==> src/rtl/count_seq_monitor.sv <==
// Sequence monitor for a 4-bit up counter: checks +1 mod 16 stepping and the
// upper flag, flags upper-half entry and wrap events, and counts wraps.
module count_seq_monitor #(
   parameter int WRAP_W      = 8,
   parameter bit CHECK_UPPER = 1'b1
) (
   input  logic              clk,
   input  logic              rst_n,
   input  logic              en,
   input  logic [3:0]        cnt_in,
   input  logic              upper_in,
   input  logic              clr_err,
   output logic              in_upper,
   output logic              rise_pulse,
   output logic              wrap_pulse,
   output logic [WRAP_W-1:0] wraps,
   output logic              seq_err,
   output logic [1:0]        state
);

   typedef enum logic [1:0] {
      SYNC = 2'd0,
      LOW  = 2'd1,
      HIGH = 2'd2,
      ERR  = 2'd3
   } state_t;

   state_t            st_q, st_d;
   logic [3:0]        prev_q, prev_d;
   logic              in_upper_q, in_upper_d;
   logic              rise_q, rise_d;
   logic              wrap_q, wrap_d;
   logic [WRAP_W-1:0] wraps_q, wraps_d;
   logic              err_q, err_d;
   logic [3:0]        exp_cnt;
   logic              cons_fault;

   function automatic logic [WRAP_W-1:0] sat_inc(input logic [WRAP_W-1:0] v);
      if (&v) return v;
      return v + {{(WRAP_W-1){1'b0}}, 1'b1};
   endfunction

   assign exp_cnt    = prev_q + 4'd1;
   assign cons_fault = CHECK_UPPER && (upper_in != cnt_in[3]);

   always_comb begin
      st_d       = st_q;
      prev_d     = prev_q;
      in_upper_d = in_upper_q;
      rise_d     = 1'b0;
      wrap_d     = 1'b0;
      wraps_d    = wraps_q;
      err_d      = err_q;
      if (clr_err) begin
         // Clear wins over any sample presented in the same cycle.
         st_d  = SYNC;
         err_d = 1'b0;
      end else if (en) begin
         unique case (st_q)
            SYNC: begin
               if (cons_fault) begin
                  st_d  = ERR;
                  err_d = 1'b1;
               end else begin
                  prev_d     = cnt_in;
                  in_upper_d = cnt_in[3];
                  st_d       = cnt_in[3] ? HIGH : LOW;
               end
            end
            LOW, HIGH: begin
               if ((cnt_in != exp_cnt) || cons_fault) begin
                  st_d  = ERR;
                  err_d = 1'b1;
               end else begin
                  prev_d     = cnt_in;
                  in_upper_d = cnt_in[3];
                  if (st_q == LOW && cnt_in == 4'd8) begin
                     rise_d = 1'b1;
                     st_d   = HIGH;
                  end else if (st_q == HIGH && cnt_in == 4'd0) begin
                     wrap_d  = 1'b1;
                     wraps_d = sat_inc(wraps_q);
                     st_d    = LOW;
                  end
               end
            end
            default: begin
            end
         endcase
      end
   end

   always_ff @(posedge clk or negedge rst_n) begin
      if (!rst_n) begin
         st_q       <= SYNC;
         prev_q     <= 4'd0;
         in_upper_q <= 1'b0;
         rise_q     <= 1'b0;
         wrap_q     <= 1'b0;
         wraps_q    <= '0;
         err_q      <= 1'b0;
      end else begin
         st_q       <= st_d;
         prev_q     <= prev_d;
         in_upper_q <= in_upper_d;
         rise_q     <= rise_d;
         wrap_q     <= wrap_d;
         wraps_q    <= wraps_d;
         err_q      <= err_d;
      end
   end

   assign in_upper   = in_upper_q;
   assign rise_pulse = rise_q;
   assign wrap_pulse = wrap_q;
   assign wraps      = wraps_q;
   assign seq_err    = err_q;
   assign state      = st_q;

endmodule

==> config.mk <==
export PLATFORM = ihp-sg13g2
export DESIGN_NAME = count_seq_monitor
export DESIGN_NICKNAME = d
export VERILOG_FILES = /design/src/rtl/count_seq_monitor.sv
export SDC_FILE = /design/constraint.sdc
export NUM_CORES = 1
export LEC_CHECK = 0
export ABC_AREA = 1
export CORE_MARGIN = 20
export CORE_UTILIZATION = 35
export CTS_CLUSTER_SIZE = 8
export DETAILED_ROUTE_END_ITERATION = 6
export DONT_BUFFER_PORTS = 1
export GPL_ROUTABILITY_DRIVEN = 0
export HOLD_SLACK_MARGIN = 0.06
export PLACE_DENSITY = 0.53
export SLEW_MARGIN = 20
export SYNTH_ARGS = -nofsm -noshare
export SYNTH_HDL_FRONTEND = slang
export SYNTH_SLANG_ARGS = --single-unit
==> constraint.sdc <==
create_clock -name clk -period 1.3 [get_ports clk]
set_clock_uncertainty 0.1 [all_clocks]
set_input_delay 0.065 -clock clk [delete_from_list [all_inputs] [get_ports clk]]
set_output_delay 0.065 -clock clk [all_outputs]
set_load 0.02 [all_outputs]
* After elaboration in Yosys (flattened, before gate mapping)
Cells that the tools add are included.
Widths: inputs -> output; s select.
** Operators by class
- $add $sub $neg :: 2
- Multipliers :: 0
- Div/mod/pow operators :: 0
- Order comparisons :: 0
- Eq/ne operators :: 11
- Shifts and indexed selects :: 0
- Multiplexer cells :: 38
- Bitwise gates (word level) :: 3
- Reductions and logical operators :: 14
** Operator list (count)
- $mux 1 :: 24
- $mux 2 :: 7
- $add 8x1->8 const B :: 1
- $mux 4 :: 2
- $mux 8 :: 1
- $pmux 4 s2 :: 1
- $reduce_and 8->1 :: 1
- $reduce_and 7->1 :: 1
- $ne 2x2->1 const B :: 3
- $ne 3x3->1 const B :: 2
- $ne 5x5->1 const B :: 1
- $reduce_and 5->1 :: 1
- $add 4x1->4 const B :: 1
- $eq 4x4->1 const B :: 1
- $logic_not 4->1 :: 1
- $ne 4x4->1 :: 1
- $pmux 1 s2 :: 2
- $pmux 2 s2 :: 1
- $reduce_and 4->1 :: 1
- $reduce_bool 2->1 :: 2
- $not 1->1 :: 3
- $reduce_and 3->1 :: 1
- $reduce_bool 3->1 :: 1
- $eq 2x1->1 const B :: 1
- 6 further kinds :: 7
** Storage, ports and cells
- Flip-flop bits (word level) :: 18
- Bits in latches :: 0
- Bits in writable memories :: 0
- Memory bits (read-only) :: 0
- Input port bits :: 9
- Memories kept :: 0

* Longest topological paths before layout
Gate-level depths: netlist (run 1).
- Depth in word-level cells :: 10
- Gate-level depth with buffers :: 11

* Worst setup path after synthesis (run 1)
No wires, ideal clock.
- Path kind :: flip-flop to flip-flop
- From :: register st_q[0] (netlist: state[0])
- To :: register wraps_q[0] (netlist: wraps[0])
- Library setup time :: 120 ps
- Arrival time :: 1023 ps
- Path slack :: 57 ps
- Cell stages (with the launch flop) :: 11
- Buffers on the path :: 0
- Clock period less this slack :: 1243 ps
- Path through :: dfrbpq_1 > inv_1 > nor2_1 > inv_1 > nor3_1 > inv_1 > nand2_1 > inv_1 > nand3_1 > nand2_1 > nand2_1
** Between the ends
- Longest elaborated chain between the ends :: 4
- Elaborated cells between the ends (all ways) :: 7
- Those cells by class :: eq/ne (2); bitwise (1); reduce/logical (4)
** RTL lines
- start: declaration :: line 28 : state_t st_q, st_d;
- start signal: assignment :: line 103 : st_q <= st_d;
- $eq 2x1->1 :: line 59, 77
- $logic_and 1x1->1 :: line 77 : if (st_q == LOW && cnt_in == 4'd8) begin
- $not 1->1 (no line)
- $reduce_and 7->1 (no line) *
- end signal: assignment :: line 108 : wraps_q <= wraps_d;
- end: declaration :: line 33 : logic [WRAP_W-1:0] wraps_q, wraps_d;
Every way passes the cells marked *; elsewhere a longest branch is shown, timed or not.
A chain may end at the register's enable or synchronous reset.

* Final worst setup path (run 1)
- From :: register prev_q[0]
- To :: register wraps_q[5] (netlist: wraps[5])
** Between the ends
- Longest elaborated chain between the ends :: 5
** RTL lines
- start: declaration :: line 29 : logic [3:0] prev_q, prev_d;
- start signal: assignment :: line 104 : prev_q <= prev_d;
- $add 4x1->4 :: line 43 : assign exp_cnt = prev_q + 4'd1;
- $ne 4x4->1 :: line 71 : if ((cnt_in != exp_cnt) || cons_fault) begin
- $logic_or 1x1->1 :: line 71
- $not 1->1 (no line)
- $reduce_and 7->1 (no line)
Every way passes these cells.

==> summary.txt, run 1 <==
Routing
  – Final Routed Wirelength: 3970 um
  – Via/cell ratio: 5.52
  – Via count: 1022
  – Metal2 WL: 2130 um
  – Drt wl/cell: 21.5 um
  – DRT iter0 DRCs: 26
  – Routed length on Metal3: 1790 um
  – Antenna viol nets, final: 0
  – Number of detailed-route iterations in the first pass: 4
  – DR WL Metal4: 47 um
  – # DRC: 0

Clock network
  – CTS sink cnt: 17
  – Worst skew pair latency: 0.19 ns
  – CTS root buffer: buf_4
  – CTS tree: built
  – Clock buffer depth: 2
  – H-Tree Depth: 2
  – CTS Buf Count: 5
  – Reg clk slew, reported paths: 0.04 ns

Worst setup path
  – WS Path Type: flop to flop
  – Worst Path Required: 1.27 ns
  – Data arrival, critical path: 1.27 ns
  – Crit path max fanout: 5
  – CP endpoint kind: flop
  – Startpoint Class: flop

Placement
  – DP Area: 0.00202 mm^2
  – Pre-CTS setup slack: -0.0441 ns
  – Port Buffer Count: 0
  – DP HPWL: 2840 um

Logic synthesis
  – Seq/Total Area, Yosys: 44.5%
  – Cell variety after synth: 19
  – #FFs+latches synth: 17
  – Synthesis Warnings: 1
  – Syn Nets: 152
  – Synth area leader: dfrbpq_1
  – Ranking of synthesized cells by area: dfrbpq_1, nand2_1, nand3_1
  – Synth top cells by count: nand2_1, inv_1, dfrbpq_1
  – Syn_area_per_cell: 13.1 um^2
  – Ys flop type: dfrbpq_1
  – Cell count after synthesis: 143
  – Cell with the most instances after synthesis: nand2_1
  – Mapped cell area: 0.00187 mm^2
  – Share of Yosys cell area claimed by the top area cell type: 44.5%

Floorplanning
  – Starting Density: 37.9%
  – Die Span X: 113 um
  – Row cnt: 18
  – Core Region: 0.00493 mm^2
  – Die height: 113 um
  – # IOs: 23
  – N_taps: 0
  – Die area: 0.0128 mm^2

GRT
  – Global-route wire length before repair: 5950 um
  – Largest net degree at the start of global routing: 18
  – Antenna violations before repair: 0
  – Global Route Usage Sum: 4.34%
  – Total gr overflow: 0
  – Number of global-route vias before repair: 981

STA
  – Max-fanout violation count: 0
  – Slew margin rel.: 90.2%
  – Fin. Hold Viols: 0
  – Max Clock Freq: 768 MHz
  – Worst Setup Slack, final: -0.00203 ns
  – RSZ-0062 raised after global routing: true
  – Minimum clock period: 1.30 ns
  – Final Hold Slack: 0.0810 ns
  – Total Neg Setup Slack: -0.00203 ns
  – Tcrit/Tclk final: 100%
  – Worst-margin pin slew: 0.245 ns
  – Max Slew Vio Count: 0
  – Final setup violation count: 1

Hold path
  – Min-delay worst type: input port to flop

Status
  – Failing checks: setup timing
  – Status: finished with violations

Final layout
  – Area Growth Syn to Fin: 25.2%
  – Ant diodes: 0
  – Fraction of layout cells with a size suffix above 1: 13.5%
  – Final Cell Area: 0.00234 mm^2
  – Layout net count: 193

Job
  – Max-cap violations: 0

Pwr
  – Max VDD drop: 4.12 mV
  – Pwr dens: 584 mW/mm^2
  – Leakage: 0.170 uW
-- report_power, final --
part	internal (uW)	total [uW]	switching (uW)
logic	112	256	144
registers	795	832	37.3
clock network	148	281	133
-- final timing paths --
path / from / end / slack, ns / cells after the start
setup / recovery: prev_q[0] / wraps[5] / -0.002 / 10
hold / removal: upper_in / state[1] / 0.08 / 6
setup reg to reg: prev_q[0] / wraps[5] / -0.002 / 10
hold reg to reg: prev_q[2] / prev_q[2] / 0.21 / 2
max in group asynchronous: rst_n / wraps[5] / 0.20 / 3
min in group asynchronous: rst_n / state[0] / 0.30 / 1
-- state kept, by name, indices dropped and copies added, names as in the netlist --
signal,flops
wrap_pulse,1
prev_q,4
wraps,8
state,2
seq_err,1
rise_pulse,1
-- layer usage --
metal | part of all wire, % | GRT usage [%]
Metal2 | 54 | 10.4
Metal3 | 45 | 7.36
Metal4 | 1.2 | 0
Metal5 | 0.10 | 0
-- through the flow --
stage / utilization [%] / total power, uW / std cells
global placement: 40.9 / 1040 / 162
global route: 47.5 / 1440 / 185
detailed placement: 40.9 / 1040 / 162
floorplan: - / 989 / 143
CTS: 45.9 / 1360 / 180
finish: 47.5 / 1370 / 185
-- layout make-up --
| class | instances | area, um^2 |
|---|---|---|
| multi-input combinational | 100 | 929 |
| clock inverter | 3 | 16.3 |
| timing repair buffer | 37 | 363 |
| inverter | 23 | 125 |
| fill | 309 | 2590 |
| clock buffer | 5 | 72.6 |
| sequential | 17 | 836 |
-- cells by family (layout without fill, tap and decap cells) --
group           after synthesis  after routing  synth area share (%)
compound gates               10             10                  4.85
xor+xnor                      7              7                  5.43
buf+inv                      26             68                  7.95
flops                        17             17                  44.5
simple gates                 83             83                  37.2
-- what timing repair did --
action                                 4_1_cts  5_1_grt
resized for setup                            5       11
setup buffers                                2        3
endpoints found under the hold margin       34        0
pin swaps                                    5        6
cloned                                       0        0
hold buffers                                 8        0
setup endpoints to repair                   10       17
-- critical path, stage by stage, from the launching register on --
cell	delay (ns)
dfrbpq_2	0.20
nand3_1	0.14
nand2_1	0.06
nand2_1	0.05
nand2_1	0.04
nand3_1	0.13
nor3_2	0.15
buf_2	0.13
nand3_1	0.09
nand2_1	0.05
nand2_1	0.05
-- cells in the final DEF, fill, tap and decap left out --
cell / instances
buf_2: 4
nor2b_1: 4
nand2b_1: 2
nand3_1: 14
a21oi_1: 4
inv_1: 26
nand3b_1: 1
buf_4: 7
nor2_2: 1
nand4_1: 8
nand2_1: 27
and2_1: 1
dfrbpq_1: 15
buf_1: 23
xnor2_1: 6
nor3_1: 5
dfrbpq_2: 2
xor2_1: 1
dlygate4sd3_1: 8
nor4_1: 1
nand2_2: 10
nor2_1: 8
o21ai_1: 6
nor3_2: 1
(Power assumes the default switching activity.)
==> run 2, diff against run 1 <==
==> constraint.sdc (replaced) <==
create_clock -name clk -period 1.3 [get_ports clk]
set_clock_uncertainty 0.1 [all_clocks]
set_input_delay 0.065 -clock clk [delete_from_list [all_inputs] [get_ports clk]]
set_output_delay 0.065 -clock clk [all_outputs]
set_load 0.1 [all_outputs]
==> run 2 against run 1 <==
  * First-iteration DRC count increased by 42%
  * Via count decreased by 0.29%
  * Critical path depth stayed put
  * Highest routed layer is now Metal4
  * Sequential share of layout area up 0.24 points
  * Global-route usage about the same
  * Sequential power grew 1%
  * The run still ends with setup timing unresolved
==> summary.txt, run 2 (synthesized netlist as in run 1, its figures left out) <==
Placement
  – DP HPWL: 2780 um (-1.9%)
  – Pre-CTS setup slack: -0.0772 ns (-0.0331 ns)
  – Port Buffer Count: 0 (unchanged)
  – DP Area: 0.00207 mm^2 (+2.3%)
  – Placed insts: 165 (+1.9%)

Worst setup path
  – Largest stage delay on the critical path: 0.20 ns (about the same)
  – Slowest cell on crit path: dfrbpq_2
  – Worst Path Required: 1.27 ns (about the same)
  – Crit Reg-Reg Startpoint: prev_q[1]
  – Critical-path cell list: nand3_1 > nand2_1 > nand2_1 > nand2_1 > nand3_1 > nor3_2 > nand3_1 > buf_4 > nand2_2 > nand2_2
  – Crit path from: prev_q[1]
  – Family with the most delay on the worst path: simple AND/OR/NAND/NOR gates
  – Startpoint Class: flop
  – Crit path max fanout: 5 (unchanged)
  – WS Path Type: flop to flop
  – Data arrival, critical path: 1.28 ns (about the same)
  – CP endpoint kind: flop
  – Worst Path Buf+Inv: 1 (unchanged)

Pwr
  – Leakage: 0.169 uW (-0.32%)
  – Pwr Total: 1460 uW (+6.9%)
  – Pwr dens: 614 mW/mm^2 (+5.1%)
  – Max VDD drop: 4.80 mV (+17%)

Final layout
  – Fraction of layout cells with a size suffix above 1: 21.7% (+8.2 points)
  – Layout net count: 192 (-0.52%)
  – Most common cell after layout, fill and taps aside: inv_1
  – Area Growth Syn to Fin: 27.4%
  – Max reg flops: 8 (unchanged)
  – Ant diodes: 0 (unchanged)
  – Final Cell Area: 0.00238 mm^2 (+1.7%)
  – Post-route insts no fill: 184 (-0.54%)
  – Commonest non-fill, non-tap cells in the layout: inv_1, buf_1, nand2_1
  – Layout filler cell count: 309 (unchanged)

STA
  – Final Hold Slack: 0.0860 ns (+0.00502 ns)
  – Max Clock Freq: 763 MHz (-0.65%)
  – Worst Setup Slack, final: -0.0106 ns (-0.00853 ns)
  – Tcrit/Tclk final: 101% (+0.66 points)
  – Slew margin rel.: 81.0% (-9.2 points)
  – Minimum clock period: 1.31 ns (+0.00853 ns)
  – RSZ-0062 raised after global routing: true
  – Worst-margin pin slew: 0.477 ns (+0.232 ns)
  – Max Slew Vio Count: 0 (unchanged)
  – Fin. Hold Viols: 0 (unchanged)
  – Final setup violation count: 4 (+3)
  – Max-fanout violation count: 0 (unchanged)

Status
  – Status: finished with violations
  – Failing checks: setup timing

Clock network
  – Reg clk slew, reported paths: 0.04 ns (about the same)
  – Worst skew pair latency: 0.18 ns (about the same)
  – CTS Buf Count: 5 (unchanged)
  – CTS tree: built
  – H-Tree Depth: 2 (unchanged)
  – CTS sink cnt: 17 (unchanged)
  – CTS root buffer: buf_4
  – Clock buffer depth: 2 (unchanged)

Floorplanning
  – Die area: 0.0128 mm^2 (unchanged)
  – Die height: 113 um (unchanged)
  – N_taps: 0 (unchanged)
  – Row cnt: 18 (unchanged)
  – # IOs: 23 (unchanged)
  – Starting Density: 37.9% (unchanged)
  – Die Span X: 113 um (unchanged)
  – Core Region: 0.00493 mm^2 (unchanged)

GRT
  – Number of global-route vias before repair: 1009 (+2.9%)
  – Global Route Usage Sum: 4.39% (+0.041 points)
  – Largest net degree at the start of global routing: 18 (unchanged)
  – Total gr overflow: 0 (unchanged)
  – Global-route wire length before repair: 6040 um (+1.4%)
  – Antenna violations before repair: 0 (unchanged)

Hold path
  – Min-delay worst type: input port to flop
  – Hold path start: upper_in

Routing
  – Number of detailed-route iterations in the first pass: 4 (unchanged)
  – DRT iter0 DRCs: 37 (+42%)
  – Drt wl/cell: 21.1 um (-1.7%)
  – Routed length on Metal3: 1680 um (-5.9%)
  – Final Routed Wirelength: 3880 um (-2.2%)
  – Via count: 1019 (-0.29%)
  – Via/cell ratio: 5.54 (+0.25%)
  – DR WL Metal4: 37 um (-21%)
  – Antenna viol nets, final: 0 (unchanged)
  – # DRC: 0 (unchanged)
  – Metal2 WL: 2170 um (+1.5%)

Job
  – Max-cap violations: 0 (unchanged)
[run 2: changes by cell type in the layout (fill, tap and decap cells not counted), sizes merged]
cell,delta
dlygate4sd3,-1
[run 2: worst paths after layout]
kind | end | slack [ns] | cells past startpoint
min in group asynchronous | state[0] | 0.33 | 1
min reg2reg | seq_err | 0.19 | 2
max | wraps[3] | -0.01 | 10
max reg2reg | wraps[3] | -0.01 | 10
max in group asynchronous | wrap_pulse | 0.18 | 3
min | state[1] | 0.09 | 6
[run 2: per-layer routing]
layer   vias up  GRT usage, %  share of wire [%]
Metal1      555             -                  -
Metal2      451          11.0                 56
Metal3       13          7.04                 43
Metal4        0             0               0.95
Metal5        -             0                  0
[run 2: timing repair]
| item | in CTS | in global routing |
|---|---|---|
| pin swaps | 3 | 6 |
| endpoints found under the setup margin | 13 | 16 |
| gates cloned | 0 | 0 |
| hold buffers | 7 | 0 |
| endpoints found under the hold margin | 34 | 0 |
| resized for setup | 5 | 18 |
| setup buffers | 1 | 1 |
[run 2: layout make-up]
class                      count  area, um^2  share of cell area (%)
clock buffer                   5        72.6                    3.05
clock inverter                 3        16.3                   0.685
inverter                      23         125                    5.26
multi-input combinational    100         954                    40.1
sequential                    17         856                    35.9
timing repair buffer          36         357                    15.0
[run 2: per-stage QoR]
step           util, %  setup TNS (ns)
2_1_floorplan        -          -0.190
5_1_grt           48.3           -1.65
4_1_cts           46.4               0
3_5_place_dp      41.9          -0.403
3_3_place_gp      41.9          -0.138
6_report          48.3         -0.0289
[run 2: worst reg2reg max path: cells and delay by family (launching register included)]
kind | cells | stage delay [ns]
and+or+nand+nor | 9 | 0.80
DFF | 1 | 0.20
buffers and inverters | 1 | 0.11
[run 2: report_power, final]
part	switching, uW	total, uW	internal [uW]
clock	129	278	148
combinational	225	344	120
sequential	38.2	842	803
==> run 3, diff against run 2 <==
--- a/config.mk
+++ b/config.mk
@@ -14,6 +14,7 @@
 export GPL_ROUTABILITY_DRIVEN = 0
 export HOLD_SLACK_MARGIN = 0.06
 export PLACE_DENSITY = 0.53
+export REMOVE_ABC_BUFFERS = 1
 export SLEW_MARGIN = 20
 export SYNTH_ARGS = -nofsm -noshare
 export SYNTH_HDL_FRONTEND = slang
==> run 3 against run 2 <==
  * Critical path type unchanged
  * Largest cell class unchanged
  * Routed wire length is 2.7% lower
  * Clock power hardly changed
  * Count of clock-buffer cells in the layout stayed put
  * Sequential share of layout area is 0.29 points higher
  * Via count is 1.5% lower
  * The flow still finishes with violations (setup timing)
  * Highest routed layer unchanged
  * Non-clock buffer count is 3 higher
==> summary.txt, run 3 (synthesized netlist as in run 1, its figures left out) <==
GRT
  – Largest net degree at the start of global routing: 18 (unchanged)
  – Total gr overflow: 0 (unchanged)
  – Global Route Usage Sum: 4.33% (-0.058 points)
  – Grt Metal3 use: 6.75% (-0.29 points)
  – Global-route wire length before repair: 6030 um (-0.23%)
  – Grt Metal4 use: 0% (unchanged)
  – Number of global-route vias before repair: 1040 (+3.1%)
  – GR Util Metal2: 11.1% (+0.12 points)
  – Antenna violations before repair: 0 (unchanged)
  – Top Usage Layer GRT: Metal2

Hold path
  – Min-delay worst type: input port to flop
  – Hold path start: upper_in
  – Hold path depth: 6 (unchanged)
  – Hold Path End: state[1]

Clock network
  – CTS root buffer: buf_4
  – Reg clk slew, reported paths: 0.05 ns (about the same)
  – Clock buffer depth: 2 (unchanged)
  – CTS tree: built
  – CTS Buf Count: 5 (unchanged)
  – CTS sink cnt: 17 (unchanged)
  – Worst skew pair latency: 0.19 ns (about the same)
  – H-Tree Depth: 2 (unchanged)

STA
  – Final setup violation count: 11 (+7)
  – Worst Setup Slack, final: -0.0549 ns (-0.0443 ns)
  – RSZ-0062 raised after global routing: true
  – Fin. Hold Viols: 0 (unchanged)
  – Total Neg Setup Slack: -0.448 ns (-0.419 ns)
  – Max Clock Freq: 738 MHz (-3.3%)
  – Tcrit/Tclk final: 104% (+3.4 points)
  – Max Slew Vio Count: 0 (unchanged)
  – Max-fanout violation count: 0 (unchanged)
  – Worst-margin pin slew: 0.454 ns (-0.0228 ns)
  – Slew margin rel.: 81.9% (+0.91 points)
  – Minimum clock period: 1.35 ns (+0.0443 ns)

Pwr
  – Pwr Total: 1450 uW (-1.2%)
  – Max VDD drop: 2.92 mV (-39%)
  – Pwr dens: 625 mW/mm^2 (+1.7%)
  – Leakage: 0.165 uW (-2.5%)

Floorplanning
  – Die Span X: 113 um (unchanged)
  – Die area: 0.0128 mm^2 (unchanged)
  – N_taps: 0 (unchanged)
  – Row cnt: 18 (unchanged)
  – Starting Density: 37.9% (unchanged)
  – Core Region: 0.00493 mm^2 (unchanged)
  – # IOs: 23 (unchanged)
  – Die height: 113 um (unchanged)

Final layout
  – Ant diodes: 0 (unchanged)
  – Layout filler cell count: 337 (+9.1%)
  – Most common cell after layout, fill and taps aside: nand2_1
  – Commonest non-fill, non-tap cells in the layout: nand2_1, buf_1, inv_1
  – Final Cell Area: 0.00231 mm^2 (-2.9%)
  – Area Growth Syn to Fin: 23.7%
  – Layout net count: 195 (+1.6%)
  – Max reg flops: 8 (unchanged)
  – Fraction of layout cells with a size suffix above 1: 10.7% (-11 points)

Job
  – Max-cap violations: 0 (unchanged)

Status
  – Status: finished with violations
  – Failing checks: setup timing

Worst setup path
  – Critical-path cell list: nand3_1 > nand2_1 > nand2_1 > nand2_1 > nand3_1 > nor3_2 > buf_2 > nand2_2 > o21ai_1
  – Largest stage delay on the critical path: 0.21 ns (about the same)
  – Data arrival, critical path: 1.32 ns (+0.04 ns)
  – Worst Path Required: 1.26 ns (about the same)
  – FF-to-FF setup slack: -0.05 ns (-0.04 ns)
  – CP endpoint kind: flop
  – RR Endpoint: wraps[7]
  – Most used cell, CP: nand2_1
  – Reg2reg path depth: 9 (-1)
  – Startpoint Class: flop
  – WS Path Type: flop to flop
  – Slowest cell on crit path: dfrbpq_2
  – Crit path max fanout: 7 (+2)
  – Crit Reg-Reg Startpoint: prev_q[0]

Routing
  – # DRC: 0 (unchanged)
  – Final Routed Wirelength: 3780 um (-2.7%)
  – DRT iter0 DRCs: 32 (-14%)
  – Number of detailed-route iterations in the first pass: 4 (unchanged)
  – Antenna viol nets, final: 0 (unchanged)
  – Via/cell ratio: 5.37 (-3.1%)
  – Via count: 1004 (-1.5%)
  – Drt wl/cell: 20.2 um (-4.2%)

Placement
  – Port Buffer Count: 0 (unchanged)
  – DP HPWL: 2850 um (+2.6%)
  – DP Area: 0.00204 mm^2 (-1.1%)
==> run 3: cell types whose count changed in the layout (fill, tap and decap cells not counted), moves of 2 or more <==
| cell | delta |
|---|---|
| buf_1 | +2 |
| nand2_1 | +11 |
| dfrbpq_2 | -10 |
| dfrbpq_1 | +10 |
| nand2_2 | -11 |
| buf_2 | +4 |
==> run 3: timing repair <==
item                                    CTS  global route
resized for setup                         6             3
endpoints found under the hold margin    33             0
pin swaps                                 7             5
setup buffers                             5             2
hold buffers                              6             0
endpoints found under the setup margin   16            17
==> run 3: critical path, delay by kind of cell, from the launching register on <==
family,cells,cell delay [ns]
AOI/OAI and AO/OA,1,0.09
buffers and inverters,1,0.15
DFF,1,0.21
and+or+nand+nor,7,0.67
==> run 3: worst max path at each step <==
| stage | from | end | slack [ns] | depth (start not counted) |
|---|---|---|---|---|
| 3_5_place_dp | prev_q[0] | wraps[7] | -0.10 | 9 |
| 6_report | prev_q[0] | wraps[7] | -0.05 | 9 |
| 4_1_cts | prev_q[0] | wraps[7] | -0.04 | 9 |
| 2_1_floorplan | state[1] | wraps[0] | -0.52 | 5 |
| 3_3_place_gp | prev_q[1] | wraps[7] | -0.01 | 9 |
| 5_1_grt | prev_q[0] | wraps[7] | -0.19 | 9 |
==> run 3: per-layer routing <==
| metal | wire [um] | vias to the layer above |
|---|---|---|
| Metal1 | - | 554 |
| Metal2 | 2070 | 433 |
| Metal3 | 1630 | 17 |
| Metal4 | 78 | 0 |
| Metal5 | 0 | - |
==> run 3: layout make-up <==
| cell class | count | area, um^2 | share of cell area, % |
|---|---|---|---|
| multi-input cells | 100 | 907 | 39.2 |
| flip-flops and latches | 17 | 838 | 36.2 |
| repair buffers | 39 | 354 | 15.3 |
| inverters | 23 | 125 | 5.41 |
| clock buffers | 5 | 72.6 | 3.14 |
| clock inverters | 3 | 16.3 | 0.706 |
==> run 3: per-stage QoR <==
| stage | utilization [%] | setup slack [ns] | hold slack [ns] | std cells |
|---|---|---|---|---|
| 6_report | 46.9 | -0.0549 | 0.0755 | 187 |
| 5_1_grt | 46.9 | -0.192 | 0.0932 | 187 |
| 4_1_cts | 46.2 | -0.0417 | 0.0719 | 184 |
| 3_5_place_dp | 41.4 | -0.103 | 0.0635 | 165 |
| 3_3_place_gp | 41.4 | -0.0112 | 0.0563 | 165 |
| 2_1_floorplan | - | -0.522 | 0.0465 | 140 |
==> run 3: report_power, final <==
part,internal (uW),switching (uW)
Clock,148,130
Combinational,115,222
Sequential,797,32.6
